The PDK used here is ASAP7 with modified .lib files: the timing, capacitance and power values were changed, while the .lef, .gds and wire RC files are unchanged. All results below are for the modified .lib, and differ from what the original PDK gives.

$ cat src/rtl/uart_rx_ovs.sv
// uart_rx_ovs -- oversampling UART receiver with a small receive FIFO.
//
// The serial line is resynchronised, a start edge restarts a bit-period
// counter, every bit is sampled at its middle and complete frames are
// pushed into a FIFO that the consumer drains with a valid/ready handshake.
//
// Ports
//   clk         system clock, everything on the rising edge
//   rst         synchronous, active-high reset
//   rx          asynchronous serial input, idle high
//   dato        data word at the FIFO head (0 while the FIFO is empty)
//   valido      FIFO non-empty, dato is valid
//   listo       consumer takes dato this cycle
//   errTrama    one-cycle pulse: stop bit sampled low
//   errParidad  one-cycle pulse: parity mismatch (frame had good stop bits)
//   desborde    one-cycle pulse: good frame dropped because the FIFO was full
//   ocupado     receiver is anywhere but idle
//
// State | meaning
// ------+---------------------------------------------------------------
// IDLE  | waiting for a high-to-low edge on the synchronised line
// START | counting to the middle of the start bit to confirm it is low
// DATA  | sampling DATA_BITS data bits, LSB first, once per bit period
// PARITY| sampling the parity bit (only when PARITY != 0)
// STOP  | sampling STOP_BITS stop bits; decides push / flag at the end
// WAITH | line stuck low after a framing error; wait for it to go high

`timescale 1ns/1ps

module uart_rx_ovs #(
    parameter int CLKS_PER_BIT = 434,
    parameter int DATA_BITS    = 8,
    parameter int PARITY       = 0,
    parameter int STOP_BITS    = 1,
    parameter int FIFO_DEPTH   = 4
) (
    input  logic                 clk,
    input  logic                 rst,
    input  logic                 rx,
    output logic [DATA_BITS-1:0] dato,
    output logic                 valido,
    input  logic                 listo,
    output logic                 errTrama,
    output logic                 errParidad,
    output logic                 desborde,
    output logic                 ocupado
);

    localparam int CW = $clog2(CLKS_PER_BIT);
    localparam int AW = $clog2(FIFO_DEPTH);

    localparam logic [CW-1:0] HALF_CNT  = CW'(CLKS_PER_BIT / 2);
    localparam logic [CW-1:0] LAST_CNT  = CW'(CLKS_PER_BIT - 1);
    localparam logic [3:0]    DATA_LAST = 4'(DATA_BITS - 1);
    localparam logic [3:0]    STOP_LAST = 4'(STOP_BITS - 1);
    localparam logic [AW:0]   FULL_CNT  = (AW + 1)'(FIFO_DEPTH);

    typedef enum logic [2:0] {
        S_IDLE,
        S_START,
        S_DATA,
        S_PARITY,
        S_STOP,
        S_WAITHIGH
    } state_t;

    // ------------------------------------------------------------------
    // Input synchroniser plus one extra flop for edge detection
    // ------------------------------------------------------------------
    logic rx_meta;
    logic rx_sync;
    logic rx_prev;

    always_ff @(posedge clk) begin
        if (rst) begin
            rx_meta <= 1'b1;
            rx_sync <= 1'b1;
            rx_prev <= 1'b1;
        end else begin
            rx_meta <= rx;
            rx_sync <= rx_meta;
            rx_prev <= rx_sync;
        end
    end

    // ------------------------------------------------------------------
    // Receive FSM
    // ------------------------------------------------------------------
    state_t                 state, state_n;
    logic [CW-1:0]          cnt, cnt_n;
    logic [3:0]             bit_idx, bit_idx_n;
    logic [DATA_BITS-1:0]   shreg, shreg_n;
    logic                   par_err, par_err_n;
    logic                   fr_err, fr_err_n;
    logic                   fr_now;
    logic                   push_req;
    logic                   set_err_trama;
    logic                   set_err_par;
    logic                   tick_bit;

    assign tick_bit = (cnt == LAST_CNT);

    always_ff @(posedge clk) begin
        if (rst) begin
            state   <= S_IDLE;
            cnt     <= '0;
            bit_idx <= '0;
            shreg   <= '0;
            par_err <= 1'b0;
            fr_err  <= 1'b0;
        end else begin
            state   <= state_n;
            cnt     <= cnt_n;
            bit_idx <= bit_idx_n;
            shreg   <= shreg_n;
            par_err <= par_err_n;
            fr_err  <= fr_err_n;
        end
    end

    always_comb begin
        state_n       = state;
        cnt_n         = cnt + 1'b1;
        bit_idx_n     = bit_idx;
        shreg_n       = shreg;
        par_err_n     = par_err;
        fr_err_n      = fr_err;
        fr_now        = 1'b0;
        push_req      = 1'b0;
        set_err_trama = 1'b0;
        set_err_par   = 1'b0;

        case (state)
            S_IDLE: begin
                cnt_n = '0;
                if (rx_prev && !rx_sync) begin
                    state_n = S_START;
                end
            end

            S_START: begin
                if (cnt == HALF_CNT) begin
                    cnt_n = '0;
                    if (!rx_sync) begin
                        state_n   = S_DATA;
                        bit_idx_n = '0;
                        par_err_n = 1'b0;
                        fr_err_n  = 1'b0;
                    end else begin
                        // too short to be a start bit
                        state_n = S_IDLE;
                    end
                end
            end

            S_DATA: begin
                if (tick_bit) begin
                    cnt_n   = '0;
                    shreg_n = {rx_sync, shreg[DATA_BITS-1:1]};
                    if (bit_idx == DATA_LAST) begin
                        bit_idx_n = '0;
                        state_n   = (PARITY != 0) ? S_PARITY : S_STOP;
                    end else begin
                        bit_idx_n = bit_idx + 4'd1;
                    end
                end
            end

            S_PARITY: begin
                if (tick_bit) begin
                    cnt_n     = '0;
                    bit_idx_n = '0;
                    state_n   = S_STOP;
                    if (PARITY == 1) begin
                        par_err_n = ~(^shreg ^ rx_sync);
                    end else begin
                        par_err_n = ^shreg ^ rx_sync;
                    end
                end
            end

            S_STOP: begin
                if (tick_bit) begin
                    cnt_n    = '0;
                    fr_now   = fr_err | ~rx_sync;
                    fr_err_n = fr_now;
                    if (bit_idx == STOP_LAST) begin
                        // framing error wins over a parity error in the same frame
                        if (fr_now) begin
                            set_err_trama = 1'b1;
                            state_n       = S_WAITHIGH;
                        end else if (par_err) begin
                            set_err_par = 1'b1;
                            state_n     = S_IDLE;
                        end else begin
                            push_req = 1'b1;
                            state_n  = S_IDLE;
                        end
                    end else begin
                        bit_idx_n = bit_idx + 4'd1;
                    end
                end
            end

            S_WAITHIGH: begin
                cnt_n = '0;
                if (rx_sync) begin
                    state_n = S_IDLE;
                end
            end

            default: begin
                state_n = S_IDLE;
                cnt_n   = '0;
            end
        endcase
    end

    assign ocupado = (state != S_IDLE);

    // ------------------------------------------------------------------
    // Receive FIFO
    // ------------------------------------------------------------------
    logic [DATA_BITS-1:0] mem [FIFO_DEPTH];
    logic [AW-1:0]        wr_ptr;
    logic [AW-1:0]        rd_ptr;
    logic [AW:0]          count;
    logic                 full;
    logic                 pop;
    logic                 push_ok;
    logic                 overflow;

    assign full     = (count == FULL_CNT);
    assign valido   = (count != '0);
    assign pop      = valido && listo;
    // a pop in the same cycle frees the slot, so a full FIFO still accepts
    assign push_ok  = push_req && (!full || pop);
    assign overflow = push_req && full && !pop;
    assign dato     = valido ? mem[rd_ptr] : '0;

    always_ff @(posedge clk) begin
        if (push_ok) begin
            mem[wr_ptr] <= shreg;
        end
    end

    always_ff @(posedge clk) begin
        if (rst) begin
            wr_ptr <= '0;
            rd_ptr <= '0;
            count  <= '0;
        end else begin
            if (push_ok) begin
                wr_ptr <= wr_ptr + 1'b1;
            end
            if (pop) begin
                rd_ptr <= rd_ptr + 1'b1;
            end
            case ({push_ok, pop})
                2'b10:   count <= count + 1'b1;
                2'b01:   count <= count - 1'b1;
                default: count <= count;
            endcase
        end
    end

    // ------------------------------------------------------------------
    // Registered status pulses
    // ------------------------------------------------------------------
    always_ff @(posedge clk) begin
        if (rst) begin
            errTrama   <= 1'b0;
            errParidad <= 1'b0;
            desborde   <= 1'b0;
        end else begin
            errTrama   <= set_err_trama;
            errParidad <= set_err_par;
            desborde   <= overflow;
        end
    end

endmodule

$ cat config.mk
export PLATFORM = asap7
export DESIGN_NAME = uart_rx_ovs
export DESIGN_NICKNAME = d
export VERILOG_FILES = /design/src/rtl/uart_rx_ovs.sv
export SDC_FILE = /design/constraint.sdc
export NUM_CORES = 1
export LEC_CHECK = 0
export ABC_AREA = 1
export BC_NLDM_LIB_FILES = /design/modified/asap7sc7p5t_AO_RVT_FF_nldm_211120.lib /design/modified/asap7sc7p5t_INVBUF_RVT_FF_nldm_220122.lib /design/modified/asap7sc7p5t_OA_RVT_FF_nldm_211120.lib /design/modified/asap7sc7p5t_SIMPLE_RVT_FF_nldm_211120.lib /design/modified/asap7sc7p5t_SEQ_RVT_FF_nldm_220123.lib
export BUFFER_PORTS_ARGS = -buffer_cell BUFx2_ASAP7_75t_R
export CORE_MARGIN = 0.75
export CORE_UTILIZATION = 62
export CORNER = BC
export CTS_CLUSTER_DIAMETER = 25
export DETAILED_ROUTE_END_ITERATION = 7
export HOLD_SLACK_MARGIN = 15.0
export PLACE_DENSITY = 0.82
export REMOVE_ABC_BUFFERS = 1
export SYNTH_ARGS = -nofsm -noshare
export SYNTH_HDL_FRONTEND = slang
export SYNTH_SLANG_ARGS = --single-unit
$ cat constraint.sdc
# times in ps, capacitances in fF
create_clock -name clk -period 160 [get_ports clk]
set_input_delay 16 -clock clk [delete_from_list [all_inputs] [get_ports clk]]
set_output_delay 16 -clock clk [all_outputs]
set_load 5 [all_outputs]
$ cat asap7_excerpts/config.mk
# Excerpt of asap7/config.mk
# A value set with ?= is a default, which the design's own settings replace.
export DONT_USE_CELLS          = *x1p*_ASAP7* *xp*_ASAP7*
export DONT_USE_CELLS          += SDF* ICG*
export MIN_ROUTING_LAYER       ?= M2
export MIN_CLK_ROUTING_LAYER   ?= M4
export MAX_ROUTING_LAYER       ?= M7
$ cat asap7_excerpts/tech.lef
# Excerpt of asap7/lef/asap7_tech_1x_201209.lef
LAYER M1
  TYPE ROUTING ;
  DIRECTION VERTICAL ;
  PITCH 0.036 ;
  WIDTH 0.018 ;
END M1
LAYER M2
  TYPE ROUTING ;
  DIRECTION HORIZONTAL ;
  WIDTH 0.018 ;
  PITCH 0.045 0.036 ;
END M2
LAYER M3
  TYPE ROUTING ;
  DIRECTION VERTICAL ;
  PITCH 0.036 ;
  WIDTH 0.018 ;
END M3
LAYER M4
  TYPE ROUTING ;
  DIRECTION HORIZONTAL ;
  PITCH 0.048 ;
  WIDTH 0.024 ;
END M4
LAYER M5
  TYPE ROUTING ;
  DIRECTION VERTICAL ;
  PITCH 0.048 ;
  WIDTH 0.024 ;
END M5
LAYER M6
  TYPE ROUTING ;
  DIRECTION HORIZONTAL ;
  PITCH 0.064 ;
  WIDTH 0.032 ;
END M6
LAYER M7
  TYPE ROUTING ;
  DIRECTION VERTICAL ;
  PITCH 0.064 ;
  WIDTH 0.032 ;
  TYPE ROUTING ;
  DIRECTION VERTICAL ;
END M7
# Excerpt of asap7/lef/asap7sc7p5t_28_R_1x_220121a.lef
SITE asap7sc7p5t
  CLASS CORE ;
  SIZE 0.054 BY 0.270 ;
END asap7sc7p5t
$ cat asap7_excerpts/setRC.tcl
# Excerpt of asap7/setRC.tcl
# kohm/um and fF/um, for estimates until the routed wires are extracted.
set_layer_rc -layer M2 -resistance 4.62311E-02 -capacitance 1.84542E-01
set_layer_rc -layer M3 -resistance 3.63251E-02 -capacitance 1.53955E-01
set_layer_rc -layer M4 -resistance 2.03083E-02 -capacitance 1.89434E-01
set_layer_rc -layer M5 -resistance 1.93005E-02 -capacitance 1.71593E-01
set_layer_rc -layer M6 -resistance 1.18619E-02 -capacitance 1.76146E-01
set_layer_rc -layer M7 -resistance 1.25311E-02 -capacitance 1.47030E-01
set_wire_rc -signal -resistance 3.23151E-02 -capacitance 1.73323E-01
set_wire_rc -clock -resistance 5.13971E-02 -capacitance 1.44549E-01
$ cat asap7_excerpts/modified/cells.lib
/* modified .lib: these are not the original PDK's values */
/* Excerpt of the modified library that the flow read. It holds, for a selection of cell families,
   the type with the most instances after synthesis (run 1). Some cells of the worst setup path
   after layout (run 1) are included. Delay tables are given for some arcs of that path, cut to the
   rows and columns near its slews and loads. Where several tables fit an arc's edges, the slowest
   sets its delay; tables that set no delay on this path are left out. The other tables are samples,
   cut to their first index points. Units and nominal conditions, the same in each file, are given
   once. Other cells, attributes and tables are omitted. */
/* /design/modified/asap7sc7p5t_AO_RVT_FF_nldm_211120.lib (modified) */
library (asap7sc7p5t_AO_RVT_FF_nldm_211120) {
  delay_model : table_lookup;
  capacitive_load_unit (1,ff);
  leakage_power_unit : "1pW";
  time_unit : "1ps";
  voltage_unit : "1V";
  input_threshold_pct_fall : 50;
  input_threshold_pct_rise : 50;
  nom_voltage : 0.77;
  output_threshold_pct_fall : 50;
  output_threshold_pct_rise : 50;
  slew_lower_threshold_pct_fall : 10;
  slew_lower_threshold_pct_rise : 10;
  slew_upper_threshold_pct_fall : 90;
  slew_upper_threshold_pct_rise : 90;
  lu_table_template (delay_template_7x7_x1) {
    variable_1 : input_net_transition;
    variable_2 : total_output_net_capacitance;
  }
  power_lut_template (power_template_7x7_x1) {
    variable_1 : input_transition_time;
    variable_2 : total_output_net_capacitance;
  }
  cell (AO21x1_ASAP7_75t_R) {
    area : 0.08748;
    leakage_power () {
      value : 86.1159;
    }
    pin (Y) {
      direction : output;
      function : "(A1 * A2) + (B)";
      timing () {
        related_pin : "A2";
        timing_sense : positive_unate;
        timing_type : combinational;
        cell_fall (delay_template_7x7_x1) {
          index_1 ("10, 20, 40");
          index_2 ("0.72, 1.44, 2.88");
          values ( \
            "10.7243, 12.2811, 14.9899", \
            "12.5934, 14.1721, 16.904", \
            "15.2426, 16.8666, 19.626" \
          );
        }
      }
      timing () {
        related_pin : "B";
        timing_sense : positive_unate;
        timing_type : combinational;
        when : "(!A1 * A2)";
        cell_fall (delay_template_7x7_x1) {
          index_1 ("5, 10");
          index_2 ("0.72, 1.44, 2.88");
          values ( \
            "10.7898, 12.3616, 15.0921", \
            "11.5925, 13.1655, 15.888" \
          );
        }
      }
      internal_power () {
        related_pin : "B";
        when : "(!A1 * !A2)";
        rise_power (power_template_7x7_x1) {
          index_1 ("5, 10");
          index_2 ("0.72, 1.44, 2.88");
          values ( \
            "0.137019, 0.143465, 0.149056", \
            "0.13044, 0.135744, 0.14153" \
          );
        }
      }
    }
    pin (A1) {
      direction : input;
      capacitance : 0.620008;
      rise_capacitance : 0.620008;
      fall_capacitance : 0.611597;
    }
    pin (A2) {
      direction : input;
      capacitance : 0.634173;
      rise_capacitance : 0.634173;
      fall_capacitance : 0.634001;
    }
    pin (B) {
      direction : input;
      capacitance : 0.634463;
      rise_capacitance : 0.626818;
      fall_capacitance : 0.634463;
    }
  }
}
/* /design/modified/asap7sc7p5t_INVBUF_RVT_FF_nldm_220122.lib (modified) */
library (asap7sc7p5t_INVBUF_RVT_FF_nldm_211120) {
  lu_table_template (delay_template_7x7_x1) {
    variable_1 : input_net_transition;
    variable_2 : total_output_net_capacitance;
  }
  cell (BUFx2_ASAP7_75t_R) {
    area : 0.0729;
    leakage_power () {
      value : 56.5361;
    }
    pin (Y) {
      direction : output;
      function : "A";
    }
    pin (A) {
      direction : input;
      capacitance : 0.577042;
      rise_capacitance : 0.577042;
      fall_capacitance : 0.576706;
    }
  }
  cell (BUFx6f_ASAP7_75t_R) {
    area : 0.1458;
    pin (Y) {
      direction : output;
      function : "A";
      timing () {
        related_pin : "A";
        timing_sense : positive_unate;
        timing_type : combinational;
        cell_fall (delay_template_7x7_x1) {
          index_1 ("20, 40");
          index_2 ("5.76, 11.52, 23.04");
          values ( \
            "17.9039, 20.5871, 25.388", \
            "22.3641, 25.1717, 30.0762" \
          );
        }
      }
    }
    pin (A) {
      direction : input;
      capacitance : 1.33316;
      rise_capacitance : 1.33316;
      fall_capacitance : 1.32962;
    }
  }
  cell (INVx1_ASAP7_75t_R) {
    area : 0.04374;
    leakage_power () {
      value : 23.8098;
    }
    pin (Y) {
      direction : output;
      function : "!A";
      timing () {
        related_pin : "A";
        timing_sense : negative_unate;
        timing_type : combinational;
        cell_rise (delay_template_7x7_x1) {
          index_1 ("5, 10, 20");
          index_2 ("0.72, 1.44");
          values ( \
            "4.42733, 6.11076", \
            "5.68724, 7.54427", \
            "7.47025, 9.93696" \
          );
        }
      }
    }
    pin (A) {
      direction : input;
      capacitance : 0.512787;
      rise_capacitance : 0.512759;
      fall_capacitance : 0.512787;
    }
  }
}
/* /design/modified/asap7sc7p5t_OA_RVT_FF_nldm_211120.lib (modified) */
library (asap7sc7p5t_OA_RVT_FF_nldm_211120) {
  lu_table_template (delay_template_7x7_x1) {
    variable_1 : input_net_transition;
    variable_2 : total_output_net_capacitance;
  }
  cell (OAI21x1_ASAP7_75t_R) {
    area : 0.11664;
    leakage_power () {
      value : 82.4171;
    }
    pin (Y) {
      direction : output;
      function : "(!A1 * !A2) + (!B)";
      timing () {
        related_pin : "A1";
        timing_sense : negative_unate;
        timing_type : combinational;
        cell_rise (delay_template_7x7_x1) {
          index_1 ("5, 10");
          index_2 ("0.72, 1.44");
          values ( \
            "4.87942, 6.10563", \
            "5.84289, 7.04986" \
          );
        }
      }
    }
    pin (A1) {
      direction : input;
      capacitance : 1.16486;
      rise_capacitance : 1.16486;
      fall_capacitance : 1.15142;
    }
    pin (A2) {
      direction : input;
      capacitance : 1.01418;
      rise_capacitance : 1.01295;
      fall_capacitance : 1.01418;
    }
    pin (B) {
      direction : input;
      capacitance : 1.29616;
      rise_capacitance : 1.29557;
      fall_capacitance : 1.29616;
    }
  }
}
/* /design/modified/asap7sc7p5t_SIMPLE_RVT_FF_nldm_211120.lib (modified) */
library (asap7sc7p5t_SIMPLE_RVT_FF_nldm_250407) {
  lu_table_template (delay_template_7x7) {
    variable_1 : input_net_transition;
    variable_2 : total_output_net_capacitance;
  }
  power_lut_template (power_template_7x7) {
    variable_1 : input_transition_time;
    variable_2 : total_output_net_capacitance;
  }
  cell (AND3x1_ASAP7_75t_R) {
    area : 0.08748;
    cell_leakage_power : 58.0341;
    leakage_power () {
      value : 58.0341;
    }
    pin (Y) {
      direction : output;
      function : "(A * B * C)";
      timing () {
        related_pin : "A";
        timing_sense : positive_unate;
        timing_type : combinational;
        cell_rise (delay_template_7x7) {
          index_1 ("5, 10, 20");
          index_2 ("0.72, 1.44, 2.88");
          values ( \
            "15.8741, 18.454, 22.8594", \
            "17.1396, 19.7052, 24.1037", \
            "19.6481, 22.2272, 26.6396" \
          );
        }
      }
    }
    pin (A) {
      direction : input;
      capacitance : 0.607589;
      rise_capacitance : 0.606752;
      fall_capacitance : 0.607589;
    }
    pin (B) {
      direction : input;
      capacitance : 0.569576;
      rise_capacitance : 0.569576;
      fall_capacitance : 0.559187;
    }
    pin (C) {
      direction : input;
      capacitance : 0.600238;
      rise_capacitance : 0.600238;
      fall_capacitance : 0.589135;
    }
  }
  cell (NAND2x1_ASAP7_75t_R) {
    area : 0.08748;
    cell_leakage_power : 37.9719;
    leakage_power () {
      value : 37.9719;
    }
    pin (Y) {
      direction : output;
      function : "(!A) + (!B)";
      timing () {
        related_pin : "A";
        timing_sense : negative_unate;
        timing_type : combinational;
        cell_rise (delay_template_7x7) {
          index_1 ("5, 10, 20");
          index_2 ("0.72, 1.44");
          values ( \
            "4.34277, 5.46403", \
            "5.26063, 6.38859", \
            "6.88481, 8.2269" \
          );
        }
      }
      internal_power () {
        related_pin : "B";
        rise_power (power_template_7x7) {
          index_1 ("5, 10");
          index_2 ("0.72, 1.44, 2.88");
          values ( \
            "0.300431, 0.328468, 0.354121", \
            "0.274011, 0.298336, 0.326629" \
          );
        }
      }
    }
    pin (A) {
      direction : input;
      capacitance : 0.960292;
      rise_capacitance : 0.960292;
      fall_capacitance : 0.930326;
    }
    pin (B) {
      direction : input;
      capacitance : 0.961689;
      rise_capacitance : 0.960257;
      fall_capacitance : 0.961689;
    }
  }
  cell (NOR2x1_ASAP7_75t_R) {
    area : 0.08748;
    cell_leakage_power : 28.8999;
    leakage_power () {
      value : 28.8999;
    }
    pin (Y) {
      direction : output;
      function : "(!A * !B)";
      timing () {
        related_pin : "A";
        timing_sense : negative_unate;
        timing_type : combinational;
        cell_rise (delay_template_7x7) {
          index_1 ("5, 10");
          index_2 ("0.72, 1.44");
          values ( \
            "6.10934, 7.81028", \
            "7.20671, 8.96194" \
          );
        }
      }
    }
    pin (A) {
      direction : input;
      capacitance : 0.936918;
      rise_capacitance : 0.905365;
      fall_capacitance : 0.936918;
    }
    pin (B) {
      direction : input;
      capacitance : 0.949603;
      rise_capacitance : 0.949603;
      fall_capacitance : 0.947918;
    }
  }
  cell (OR2x2_ASAP7_75t_R) {
    area : 0.08748;
    cell_leakage_power : 54.4675;
    leakage_power () {
      value : 54.4675;
    }
    pin (Y) {
      direction : output;
      function : "(A) + (B)";
      timing () {
        related_pin : "A";
        timing_sense : positive_unate;
        timing_type : combinational;
        cell_rise (delay_template_7x7) {
          index_1 ("5, 10, 20");
          index_2 ("1.44, 2.88, 5.76");
          values ( \
            "13.5695, 15.807, 19.7515", \
            "15.0522, 17.2839, 21.2357", \
            "17.8466, 20.0783, 24.0196" \
          );
        }
      }
    }
    pin (A) {
      direction : input;
      capacitance : 0.488001;
      rise_capacitance : 0.477284;
      fall_capacitance : 0.488001;
    }
    pin (B) {
      direction : input;
      capacitance : 0.486236;
      rise_capacitance : 0.486236;
      fall_capacitance : 0.48575;
    }
  }
  cell (XOR2x2_ASAP7_75t_R) {
    area : 0.16038;
    cell_leakage_power : 80.4372;
    leakage_power () {
      value : 80.4372;
    }
    pin (Y) {
      direction : output;
      function : "(A * !B) + (!A * B)";
      timing () {
        related_pin : "A";
        timing_sense : non_unate;
        timing_type : combinational;
        cell_rise (delay_template_7x7) {
          index_1 ("5, 10, 20");
          index_2 ("1.44, 2.88, 5.76");
          values ( \
            "15.2561, 16.9635, 19.87", \
            "16.2252, 17.9353, 20.8413", \
            "17.9106, 19.6221, 22.5299" \
          );
        }
      }
    }
    pin (A) {
      direction : input;
      capacitance : 0.826536;
      rise_capacitance : 0.762537;
      fall_capacitance : 0.826536;
    }
    pin (B) {
      direction : input;
      capacitance : 0.897844;
      rise_capacitance : 0.897844;
      fall_capacitance : 0.892416;
    }
  }
}
/* /design/modified/asap7sc7p5t_SEQ_RVT_FF_nldm_220123.lib (modified) */
library (asap7sc7p5t_SEQ_RVT_FF_nldm_220123) {
  lu_table_template (delay_template_7x7) {
    variable_1 : input_net_transition;
    variable_2 : total_output_net_capacitance;
  }
  power_lut_template (passive_power_template_7x1) {
    variable_1 : input_transition_time;
  }
  cell (DFFHQNx1_ASAP7_75t_R) {
    area : 0.2916;
    leakage_power () {
      value : 93.4328;
    }
    pin (QN) {
      direction : output;
      function : "IQN";
    }
    pin (CLK) {
      direction : input;
      capacitance : 0.354967;
      rise_capacitance : 0.351865;
      fall_capacitance : 0.354967;
      internal_power () {
        when : "(!D * !QN)";
        fall_power (passive_power_template_7x1) {
          index_1 ("5, 10, 20");
          values ( \
            "1.05111, 1.04263, 1.03507" \
          );
        }
      }
    }
    pin (D) {
      direction : input;
      capacitance : 0.422518;
      rise_capacitance : 0.422518;
      fall_capacitance : 0.421094;
    }
    ff (IQN,IQNN) {
      clocked_on : "CLK";
      next_state : "!D";
    }
  }
  cell (DFFHQNx2_ASAP7_75t_R) {
    area : 0.30618;
    pin (QN) {
      direction : output;
      function : "IQN";
      timing () {
        related_pin : "CLK";
        timing_sense : non_unate;
        timing_type : rising_edge;
        cell_fall (delay_template_7x7) {
          index_1 ("20, 40, 80");
          index_2 ("1.44, 2.88, 5.76");
          values ( \
            "36.676, 40.0648, 45.479", \
            "39.9589, 43.3448, 48.7558", \
            "44.251, 47.6404, 53.0592" \
          );
        }
      }
    }
    pin (CLK) {
      direction : input;
      capacitance : 0.354932;
      rise_capacitance : 0.351842;
      fall_capacitance : 0.354932;
    }
    pin (D) {
      direction : input;
      capacitance : 0.422656;
      rise_capacitance : 0.422656;
      fall_capacitance : 0.421214;
    }
    ff (IQN,IQNN) {
      clocked_on : "CLK";
      next_state : "!D";
    }
  }
}
(results with the modified .lib)
Word-level counts from Yosys, hierarchy flattened
Memory sizes are Yosys's and may differ from the RTL's. A register that Yosys moved wholly into a read port is not among the register bits.
Index checks and enable logic that the tools add are counted.
Widths: inputs -> output; s select.
{ "word_totals": {"n_memories": 1, "input_bits": 4, "output_inout_bits": 13, "ff_bits": 39, "ram_bits": 32, "word_cells": 116} }
{ "op_classes": {"n_mux": 41, "add_sub_neg": 6, "n_eq_ne": 21, "reduce_logical": 26, "bitwise": 6} }
{ "memory_table": {"columns": ["memory", "depth", "width", "rd", "rd_clocked_by_memory_dff", "write_ports", "line_no", "rtl"], "rows": [
  ["mem", 4, 8, 1, 1, 1, "224", "logic [DATA_BITS-1:0] mem [FIFO_DEPTH];"]
]} }
{ "op_table": {"columns": ["op", "n"], "rows": [
  ["$mux 4", 7],
  ["$mux 3", 9],
  ["$ne 2x2->1 const B", 10],
  ["$mux 9", 2],
  ["$pmux 3 s6", 1],
  ["$pmux 9 s2", 1],
  ["$pmux 4 s4", 1],
  ["$mux 1", 13],
  ["$add 9x1->9 const B", 1],
  ["$eq 3x3->1 const B", 3],
  ["$eq 9x8->1 const B", 1],
  ["$eq 9x9->1 const B", 1],
  ["$mux 8", 1],
  ["$reduce_and 4->1", 2],
  ["$reduce_and 8->1", 1],
  ["$reduce_xor 8->1", 1],
  ["$reduce_and 7->1", 1],
  ["$eq 3x2->1 const B", 2],
  ["$mux 2", 3],
  ["$pmux 3 s2", 1],
  ["$reduce_bool 2->1", 3],
  ["$reduce_bool 3->1", 2],
  ["$logic_and 1x1->1", 5],
  ["$reduce_or 5->1", 1],
  ["other kinds (20)", 27]
]} }

Longest topological paths before layout
Gate-level depths: netlist (run 1).
{ "depth": {"word_depth": 9, "ltp_mapped": 11, "depth_no_buf": 11} }

Worst setup path before layout (run 1)
No wires, ideal clock.
{ "synth_path": {"path_type": "register -> register", "startpoint": "reg state[2]", "endpoint": "mem mem[3][1]", "synth_period_minus_slack_ps": 151.4, "t_arrival_ps": 139.1, "required_ps": 147.8, "n_path_buf": 1, "stages_incl_launch_ff": 9, "slack_ps": 8.6, "setup_ps": 12.2, "path_cell_list": "DFFHQNx1 -> NOR2x2 -> NAND3x2 -> INVx4 -> NAND3x2 -> NOR2x2 -> NAND2x2 -> BUFx12f -> OA21x2"} }
{ "synth_via": {"elab_chain_cells": 5} }
{ "synth_lines": {"columns": ["element", "line_no", "rtl"], "rows": [
  ["from (decl)", "89", "state_t state, state_n;"],
  ["from (signal assigned)", "112", "state <= state_n;"],
  ["$eq 3x3->1", "133", "case (state)"],
  ["$mux 1", "133", null],
  ["$logic_and 1x1->1", "237", "assign push_ok = push_req && (!full || pop);"],
  ["$mux 1", "242", "if (push_ok) begin"],
  ["$mux 1 (implied by the code)", "243", "mem[wr_ptr] <= shreg;"],
  ["to (decl)", "224", null]
]} }
No other way between the ends.

The excerpt's cells in the synthesized netlist (run 1)
{ "synth_cell_usage": {"columns": ["cell_type", "n", "area_um2"], "rows": [
  ["NAND2x1", 82, 7.173],
  ["DFFHQNx1", 73, 21.287],
  ["INVx1", 67, 2.931],
  ["AO21x1", 50, 4.374],
  ["OAI21x1", 27, 3.149],
  ["NOR2x1", 19, 1.662],
  ["XOR2x2", 17, 2.726],
  ["BUFx2", 11, 0.802],
  ["OR2x2", 4, 0.350],
  ["AND3x1", 3, 0.262],
  ["BUFx6f", 2, 0.292],
  ["types not in the excerpt (19)", 97, 11.810],
  ["total", 452, 56.818]
]} }

Worst setup path after layout (run 1), arc by arc
With extracted wires. A load is pins plus wire; the timer also models wire resistance, so a delay can differ from the table's value at that load.
{ "layout_path_start": {"path_type": "register -> output", "launch_clock_arrival_ps": 43.1} }
{ "layout_arcs": {"columns": ["cell_type", "arc", "edge_in_out", "input_wire_delay_ps", "input_transition_ps", "output_load_fF", "arc_delay_ps", "out_arrival_ps"], "rows": [
  ["DFFHQNx2", "CLK to QN", "rise to fall", 0.0, 20.8, 4.33, 42.8, 85.8],
  ["BUFx6f", "A to Y", "fall to fall", 0.3, 21.5, 6.54, 17.8, 103.9],
  ["AO21x1", "A2 to Y", "fall to fall", 1.6, 11.2, 0.70, 10.9, 116.3],
  ["AO21x1", "B to Y", "fall to fall", 0.1, 5.1, 1.39, 12.2, 128.6],
  ["AOI21x1", "A2 to Y", "fall to rise", 0.2, 8.0, 1.76, 7.8, 136.6],
  ["BUFx6f", "A to Y", "rise to rise", 0.2, 14.1, 5.10, 14.8, 151.6]
]} }
{ "layout_capture": {"t_arrival_ps": 152.1, "required_ps": 144.0, "slack_ps": -8.1} }

(results with the modified .lib)
==> results.cfg, run 1 <==
[placed_design]
post-place-ws_ps = 12.2
io_buffers = 16
placed_cells = 533
place_hpwl_um = 648
routabilityCongestion = 0.566

[job]
maxCapViolCount = 0

[route]
wire_per_inst_um = 1.56
drcViolationCount = 0
vias = 3613
drt-initial-drc-count = 60
viasPerCell = 6.43
routed_wl_um = 877
firstDrtPassIters = 2
ant_nets = 0

[die]
core_sq_um = 90.3
dieArea_sq_um = 123
io_pins = 17
fp.dieW_um = 11.1
die_h_um = 11.1
placementRows = 35
initial_core_util_pct = 62.9

[global_route]
grt_pass1_vias = 3533
grt_usage_pct = 9.54
grt-ovfl-total = 0
grt_max_degree = 19
grt_pass1_wl_mm = 1.53

[power_and_ir_drop]
seqPwrFrac_pct = 43.9
power.internal_mw = 1.77
switching_share_pct = 28.4
p_leak_nw = 29.5
powerDensity_nw_per_um2 = 39600
p_clk_share_pct = 15.8
p_comb_share_pct = 40.3
peakVddDrop_uv = 13100
power_switching_uw = 703

[synthesis]
ys_async_sr_fraction_pct = 0
synth_top_area_share_pct = 37.5
synthDistinctLibCells = 30
ys.warnings.count = 1
synth_flop_cell = DFFHQNx1
yosysTopAreaCell = DFFHQNx1
syn-cell-area_sq_um = 56.8
netlist_instances = 452
synth_area_leaders = DFFHQNx1 37%, NAND2x1 13%, AO21x1 7.7%, OAI21x1 5.5%, INVx1 5.2%
ys_seq_elements = 73
yosysSeqAreaShare_pct = 37.5
postSynthAreaPerCell_sq_um = 0.126

[timing]
final-max-slew-violation-count = 0
rsz0062_at_grt = yes
setup_viol = 8
min_period_ps = 168
skew_ps = 3.79
hold_violations = 0
worstMarginPinSlew_ps = 59.8
fin_crit_sh_pct = 105
timing.hold.ws_ps = 20.0
fmax_ghz = 5.95
setup_slack_ps = -8.07
slew_headroom_pct = 81.3

[final_layout]
antenna_cells = 0
layout.nets = 491
area_growth_pct = 10.0
drive_above_1_share_pct = 26.8
fill_cells = 476
final_util_pct = 69.2
fin_cells = 562

[setup_path]
critPathSlowestCell = DFFHQNx2
worst_ep_required_time_ps = 144
cp_max_fo = 8
crit_path_end_kind = primary output
rr_startpoint = state[0]$_SDFFE_PP0P_
critical_path.startpoint_type = register
critPathArrivalTime_ps = 152
worstPathCellList = BUFx6f > AO21x1 > AO21x1 > AOI21x1 > BUFx6f
slowest_delay_ps = 43
reg2reg_slack_ps = 6
r2r_end = bit_idx[2]$_SDFFE_PP0P_
crit_type = register to primary output
ff2ff_path_depth = 10

[hold_path]
hp-start = rst
hold-path-cell-count = 5
holdCritPathClass = input port to register
holdPathEnd = state[1]$_SDFFE_PP0P_

[clock_network]
root_buffer = BUFx2
cts-htree-levels = 3
clk_pin_slew_ps = 21
cts-buffers-inserted = 9
numClockSinks = 73
cts_tree = built
clockBufferDepth = 2
clock_latency_ps = 44

[outcome]
status = finished with violations
violations = setup timing
## state kept, by name, indices dropped and copies added, names as in the netlist, named ones only
| register | cells |
|---|---|
| desborde | 1 |
| wr_ptr | 2 |
| errParidad | 1 |
| cnt | 9 |
| shreg | 8 |
| errTrama | 1 |
| rx_meta | 1 |
| par_err | 1 |
| state | 3 |
| rx_sync | 1 |
| bit_idx | 4 |
| count | 3 |
| rd_ptr | 2 |
| mem | 32 |
| rx_prev | 1 |
| fr_err | 1 |
## worst max-delay path by stage
stage	from	end	slack (ps)	cells past startpoint
final	register	dato[0]	-8	5
after global routing	register	dato[0]	-15	5
after global placement	cnt[5]$_SDFF_PP0_	mem[3][4]$_DFFE_PP_	15	9
after floorplan	state[0]$_SDFFE_PP0P_	bit_idx[0]$_SDFFE_PP0P_	16	9
after detailed placement	cnt[5]$_SDFF_PP0_	mem[3][5]$_DFFE_PP_	12	9
after CTS	register	dato[0]	-9	5
## per-layer routing
layer / track usage [%] / routed length (um)
M7: 0 / 0
M6: 0 / 0
M5: 2.70 / 17
M4: 1.78 / 51
M3: 20.5 / 464
M2: 21.1 / 343
## area by class of cell
| type | count | area [sq um] | share of cell area [%] |
|---|---|---|---|
| Clock buffer | 12 | 1.01 | 1.61 |
| Clock inverter | 4 | 0.262 | 0.420 |
| Inverter | 76 | 3.60 | 5.76 |
| Multi-Input combinational cell | 289 | 30.6 | 49.0 |
| Sequential cell | 73 | 21.3 | 34.1 |
| Tap cell | 70 | 2.04 | 3.27 |
| Timing Repair Buffer | 38 | 3.66 | 5.85 |
## timing repair
action                                  4_1_cts  5_1_grt
setup buffers                                 2        1
hold buffers                                  9        0
gates cloned                                  1        0
hold endpoints to repair                     21        0
endpoints found under the setup margin        8        9
resized for setup                            23        2
pin swaps                                     9        9
## cells in the mapped netlist, drive strengths merged, types with 3 or more instances
library cell	n
NAND3	18
DFFHQN	73
AND3	3
INV	76
AOI21	20
XOR2	17
NAND2	86
OA21	24
BUF	14
OA211	9
NOR2	22
AO21	51
OR2	4
OAI21	27
## critical path, delay by kind of cell (launching register included)
| kind | cells | cell delay, ps |
|---|---|---|
| AOI/OAI and AO/OA | 3 | 31 |
| buffers and inverters | 2 | 33 |
| DFF | 1 | 43 |
## kinds of logic (layout without fill, tap and decap cells)
logic type      count (synthesis)  after routing  share of synthesized area, %
xor+xnor                       17             17                          4.80
flops                          73             73                          37.5
simple gates                  140            140                          25.2
compound gates                132            132                          23.9
buf+inv                        90            130                          8.65
## cells in the final DEF (no fill, tap or decap)
master    instances
NAND3x2           2
INVx2             6
DFFHQNx2          2
NAND2x2           4
OR3x2             1
INVx5             1
AO21x2            1
AND3x1            3
BUFx2            26
OR5x1             1
INVx3             3
NAND2x1          82
NOR2x2            3
NOR2x1           19
AOI21x1          20
BUFx3            11
AO22x1            1
DFFHQNx1         71
XOR2x2           17
OAI21x1          27
BUFx4f            3
OA21x2           24
AND2x2            2
OR3x1             1
INVx4             3
OA211x2           9
OR4x1             2
AO21x1           50
OR2x2             4
BUFx6f           10
NAND3x1          16
INVx1            67
## through the flow
step | power (mW) | TNS, ps | area [sq um]
2_1_floorplan | 1.68 | 0 | 55.5
3_3_place_gp | 1.88 | 0 | 59.5
3_5_place_dp | 1.89 | 0 | 59.5
6_report | 2.47 | -59.5 | 62.5
4_1_cts | 2.48 | -65.1 | 62.4
5_1_grt | 2.54 | -111 | 62.5
## power groups by stage
stage                     clock (mW)  combinational, mW  sequential, mW
after detailed placement           0              0.767            1.12
after CTS                      0.396               1.00            1.08
after floorplan                    0              0.539            1.14
after global placement             0              0.761            1.12
after global routing           0.417               1.03            1.09
final                          0.392              0.997            1.09
Note: power is estimated with default switching activity, not from simulation.
==> run 2, diff against run 1 <==
--- a/config.mk
+++ b/config.mk
@@ -5,16 +5,15 @@
 export SDC_FILE = /design/constraint.sdc
 export NUM_CORES = 1
 export LEC_CHECK = 0
-export ABC_AREA = 1
 export BC_NLDM_LIB_FILES = /design/modified/asap7sc7p5t_AO_RVT_FF_nldm_211120.lib /design/modified/asap7sc7p5t_INVBUF_RVT_FF_nldm_220122.lib /design/modified/asap7sc7p5t_OA_RVT_FF_nldm_211120.lib /design/modified/asap7sc7p5t_SIMPLE_RVT_FF_nldm_211120.lib /design/modified/asap7sc7p5t_SEQ_RVT_FF_nldm_220123.lib
 export BUFFER_PORTS_ARGS = -buffer_cell BUFx2_ASAP7_75t_R
 export CORE_MARGIN = 0.75
-export CORE_UTILIZATION = 62
+export CORE_UTILIZATION = 61
 export CORNER = BC
 export CTS_CLUSTER_DIAMETER = 25
 export DETAILED_ROUTE_END_ITERATION = 7
 export HOLD_SLACK_MARGIN = 15.0
-export PLACE_DENSITY = 0.82
+export PLACE_DENSITY = 0.81
 export REMOVE_ABC_BUFFERS = 1
 export SYNTH_ARGS = -nofsm -noshare
 export SYNTH_HDL_FRONTEND = slang
(results with the modified .lib)
==> results.cfg, run 2 <==
[final_layout]
final_common_cell = DFFHQNx1
largest_reg_flops = 32
seq_area_sq_um = 21.3
top_regs = mem: 32 flops, cnt: 9 flops, shreg: 8 flops
drive_above_1_share_pct = 47.7
area_growth_pct = 24.2
top_register = mem
multi_input_area_sq_um = 29.7
antenna_cells = 0
layout_common_cells = 72 x DFFHQNx1, 71 x NAND2x1, 59 x BUFx3, 50 x INVx1, 44 x OA21x2
fill_cells = 381
layout.nets = 520

[timing]
skew_ps = 3.67
final-max-slew-violation-count = 0
slew_headroom_pct = 89.9
fmax_ghz = 5.48
fin_crit_sh_pct = 114
min_period_ps = 183
setup_viol = 63
hold_violations = 0
finalSetupTns_ps = -950
worstMarginPinSlew_ps = 32.4
rsz0062_at_grt = yes
setup_slack_ps = -22.5

[power_and_ir_drop]
powerDensity_nw_per_um2 = 31700
peakVddDrop_uv = 8280
p_leak_nw = 37.2
power_mw = 2.12

[synthesis]
ys_async_sr_fraction_pct = 0
postSynthAreaPerCell_sq_um = 0.128
synth_common_cells = 73 x DFFHQNx1, 73 x NAND2x1, 52 x INVx1, 44 x OA21x2, 26 x OA211x2
ys.warnings.count = 1
synth_area_leaders = DFFHQNx1 39%, NAND2x1 12%, OA21x2 8.3%, OA211x2 5.6%, INVx1 4.2%
syn-cell-area_sq_um = 54.0
ys_seq_elements = 73
yosysTopAreaCell = DFFHQNx1
synth_top_area_share_pct = 39.4
synth_flop_cell = DFFHQNx1
yosysSeqAreaShare_pct = 39.4
synthDistinctLibCells = 29
netlist_instances = 421

[clock_network]
root_buffer = BUFx2
cts_tree = built
clockBufferDepth = 2
cts-buffers-inserted = 9
cts-htree-levels = 3
numClockSinks = 73
clock_latency_ps = 45
clk_pin_slew_ps = 23

[setup_path]
crit_start = cnt[1]$_SDFF_PP0_
critPathTopFamily = simple AND/OR/NAND/NOR gates
reg2reg_slack_ps = -23
worstSetupPathDepth = 7
critical_path.startpoint_type = register
crit_type = register to register
crit_path_end_kind = register
path_buf_inv = 2
worst_ep_required_time_ps = 198
cp_max_fo = 7
slowest_delay_ps = 39
r2r_end = mem[1][6]$_DFFE_PP_
rr_startpoint = cnt[1]$_SDFF_PP0_
critPathArrivalTime_ps = 220
critPathSlowestCell = OR5x1
ff2ff_path_depth = 7
worstPathCellList = INVx1 > OR4x1 > OR5x1 > OR3x1 > BUFx6f > NAND2x1 > OA21x2

[job]
maxCapViolCount = 0

[route]
wire_per_inst_um = 1.84
viasPerCell = 6.77
firstDrtPassIters = 4
ant_nets = 0
vias = 3981
routed_wl_mm = 1.08
drcViolationCount = 0
drt-initial-drc-count = 43

[die]
io_pins = 17
initial_core_util_pct = 62.6
dieArea_sq_um = 119
placementRows = 34
fp.dieW_um = 10.9
die_h_um = 10.9
core_sq_um = 86.3

[outcome]
violations = setup timing
status = finished with violations

[placed_design]
io_buffers = 16
routabilityCongestion = 0.527
place_hpwl_um = 674

[global_route]
grt_pass1_wl_mm = 1.68
grt_pass1_vias = 3711
grt-ovfl-total = 0
grt_max_degree = 18
grt_usage_pct = 10.7

[hold_path]
hp-start = listo
holdCritPathClass = input port to register
hold-path-cell-count = 6
-- run 2: changes by cell type after synthesis, moves of 17 or more --
cell | before | now
OA21x2 | 24 | 44
AO21x1 | 50 | 7
AND2x2 | 2 | 21
OAI21x1 | 27 | 3
AND3x1 | 3 | 25
OA211x2 | 9 | 26
-- run 2: cells by family after synthesis --
| group | after synthesis | share of synthesized area, % |
|---|---|---|
| buf+inv | 74 | 9.26 |
| flops | 73 | 39.4 |
| compound gates | 93 | 18.9 |
| xor+xnor | 13 | 3.86 |
| simple gates | 168 | 28.6 |
-- run 2: timing repair --
action | 4_1_cts | 5_1_grt
gates cloned | 5 | 2
setup endpoints to repair | 71 | 74
hold buffers | 8 | 0
pin swaps | 19 | 37
resized for setup | 54 | 25
setup buffers | 5 | 10
hold endpoints to repair | 21 | 0
-- run 2: final cells by class --
class | instances | area share, %
Multi-Input combinational cell | 275 | 44.3
Sequential cell | 73 | 31.8
Timing Repair Buffer | 105 | 16.0
Inverter | 52 | 3.46
Tap cell | 68 | 2.96
Clock buffer | 9 | 0.978
Clock inverter | 6 | 0.630
-- run 2: through the flow --
stage,hold slack [ps],setup WS [ps],instance area (sq um),cells,utilization [%]
final,19.9,-22.5,67.1,588,77.8
after CTS,19.2,-19.9,64.8,577,75.2
after global routing,17.5,-25.7,67.1,588,77.8
after global placement,22.9,-20.6,60.2,544,69.8
after detailed placement,23.1,-21.6,60.2,544,69.8
after floorplan,19.3,-52.5,51.3,399,-
-- run 2: worst max path at each step --
stage                               end  slack (ps)
detailed placement  mem[3][3]$_DFFE_PP_         -22
CTS                 mem[3][3]$_DFFE_PP_         -20
floorplan           mem[3][0]$_DFFE_PP_         -53
finish              mem[1][6]$_DFFE_PP_         -23
global placement    mem[3][5]$_DFFE_PP_         -21
global route        mem[1][2]$_DFFE_PP_         -26
-- run 2: metal layers --
layer  routed length (um)  track usage [%]  up-vias
M1                      -                -     1597
M5                     18             2.79        0
M7                      0                0        -
M6                      0                0        0
M4                     66             1.97       22
M2                    386             22.7     2176
M3                    608             24.0      186
-- run 2: where the power goes --
group	internal, mW	switching (mW)	leakage (nW)	total (mW)
Clock	0.140	0.205	0.457	0.345
Sequential	1.04	0.0143	7.33	1.05
Combinational	0.458	0.269	29.4	0.727
-- run 2: tightest hold or removal path, stage by stage --
cell	delay, ps
BUFx2	10
BUFx2	13
BUFx3	13
NAND2x1	8
NAND2x1	4
AND3x1	11
==> run 3, diff against run 2 <==
--- a/config.mk
+++ b/config.mk
@@ -18,3 +18,4 @@
 export SYNTH_ARGS = -nofsm -noshare
 export SYNTH_HDL_FRONTEND = slang
 export SYNTH_SLANG_ARGS = --single-unit
+export TNS_END_PERCENT = 30
(results with the modified .lib)
==> results.cfg, run 3 (synthesized netlist as in run 2, its figures left out) <==
[timing]
setup_viol = 62
rsz0062_at_grt = yes
slew_headroom_pct = 89.7
min_period_ps = 183
fin_crit_sh_pct = 114
setup_slack_ps = -23.0
final-max-slew-violation-count = 0
hold_violations = 0
worstMarginPinSlew_ps = 33.0
fmax_ghz = 5.46
skew_ps = 3.57

[route]
ant_nets = 0
firstDrtPassIters = 3
vias = 3696
drcViolationCount = 0
routed_wl_um = 916
drt-initial-drc-count = 90
viasPerCell = 6.50
wire_per_inst_um = 1.61

[clock_network]
clockBufferDepth = 2
root_buffer = BUFx2
cts-htree-levels = 3
clock_latency_ps = 44
cts_tree = built
clk_pin_slew_ps = 22
numClockSinks = 73
cts-buffers-inserted = 9

[die]
dieArea_sq_um = 119
placementRows = 34
die_h_um = 10.9
initial_core_util_pct = 62.6
fp.dieW_um = 10.9
core_sq_um = 86.3
io_pins = 17

[final_layout]
antenna_cells = 0
fill_cells = 417
layout_common_cells = 73 x NAND2x1, 73 x DFFHQNx1, 55 x BUFx3, 51 x INVx1, 44 x OA21x2
layout.nets = 501
largest_reg_flops = 32
final_util_pct = 73.5
drive_above_1_share_pct = 43.9
area_growth_pct = 17.4
top_register = mem
top_regs = mem: 32 flops, cnt: 9 flops, shreg: 8 flops

[setup_path]
crit_path_end_kind = register
critPathArrivalTime_ps = 221
critical_path.startpoint_type = register
worst_ep_required_time_ps = 198
cp_max_fo = 14
crit_type = register to register

[placed_design]
routabilityCongestion = 0.527
post-place-ws_ps = -21.6
place_hpwl_um = 674
io_buffers = 16

[outcome]
violations = setup timing
status = finished with violations

[power_and_ir_drop]
p_leak_nw = 33.8
peakVddDrop_uv = 7910
powerDensity_nw_per_um2 = 31600

[global_route]
grt-ovfl-total = 0
grt_pass1_vias = 3619
grt_pass1_wl_mm = 1.57
grt_usage_pct = 9.93
grt_max_degree = 33

[job]
maxCapViolCount = 0

[hold_path]
holdCritPathClass = input port to register
[run 3: cell count changes in the layout (fill, tap and decap cells not counted), moves of 3 or more]
cell    previous run  this run
AND2x2            16        20
BUFx3             59        55
AND3x2             0         3
AND2x4             5         1
BUFx6f            27        16
AND3x4             4         1
[run 3: per-stage QoR]
stage | instance area, sq um | hold slack [ps] | setup TNS (ps) | cells | total power, mW
after floorplan | 51.3 | 19.3 | -1517 | 399 | 1.39
after global placement | 60.2 | 22.9 | -766 | 544 | 1.64
after detailed placement | 60.2 | 23.1 | -826 | 544 | 1.64
after CTS | 62.8 | 18.6 | -746 | 568 | 1.99
after global routing | 63.4 | 16.6 | -1087 | 569 | 2.05
final | 63.4 | 19.5 | -864 | 569 | 2.00
[run 3: final timing paths]
kind | startpoint | to | slack, ps | depth (start not counted)
setup / recovery | cnt[6]$_SDFF_PP0_ | mem[1][5]$_DFFE_PP_ | -23 | 7
hold reg to reg | rx_meta$_SDFF_PP1_ | rx_sync$_SDFF_PP1_ | 25 | 1
hold / removal | listo | register | 20 | 6
setup reg to reg | cnt[6]$_SDFF_PP0_ | mem[1][5]$_DFFE_PP_ | -23 | 7
[run 3: worst max-delay path: stages, from the launching register on]
cell and delay (ps):
DFFHQNx1 34, INVx1 6, OR5x1 34, OR5x1 38, OR3x1 27, BUFx6f 19
NAND2x1 6, OA21x2 10
[run 3: area by class of cell]
type | count | area, sq um | share of cell area [%]
Tap cell | 68 | 1.98 | 3.13
Timing Repair Buffer | 87 | 8.44 | 13.3
Clock inverter | 6 | 0.423 | 0.667
Inverter | 52 | 2.30 | 3.63
Clock buffer | 9 | 0.656 | 1.03
Sequential cell | 73 | 21.3 | 33.6
Multi-Input combinational cell | 274 | 28.3 | 44.7
[run 3: layer usage]
metal  wire length, um  vias to the layer above  global-route usage [%]
M3                 495                      148                    21.2
M4                  49                       21                    1.97
M2                 353                     1969                    21.9
M5                  18                        0                    2.79
M6                   0                        0                       0
M1                   -                     1558                       -
M7                   0                        -                       0
[run 3: timing repair]
action                     CTS  global route
setup endpoints to repair   71            73
pin swaps                   15            18
setup buffers                0             1
cloned                       1             0
hold endpoints to repair    25             0
resized for setup           32            11
hold buffers                 8             0
[run 3: power breakdown]
part | leakage [nW] | total [mW] | switching, mW | internal (mW)
Sequential | 7.30 | 1.05 | 0.0110 | 1.04
Combinational | 26.0 | 0.618 | 0.239 | 0.379
Clock | 0.457 | 0.338 | 0.198 | 0.140
Total | 33.8 | 2.00 | 0.448 | 1.56
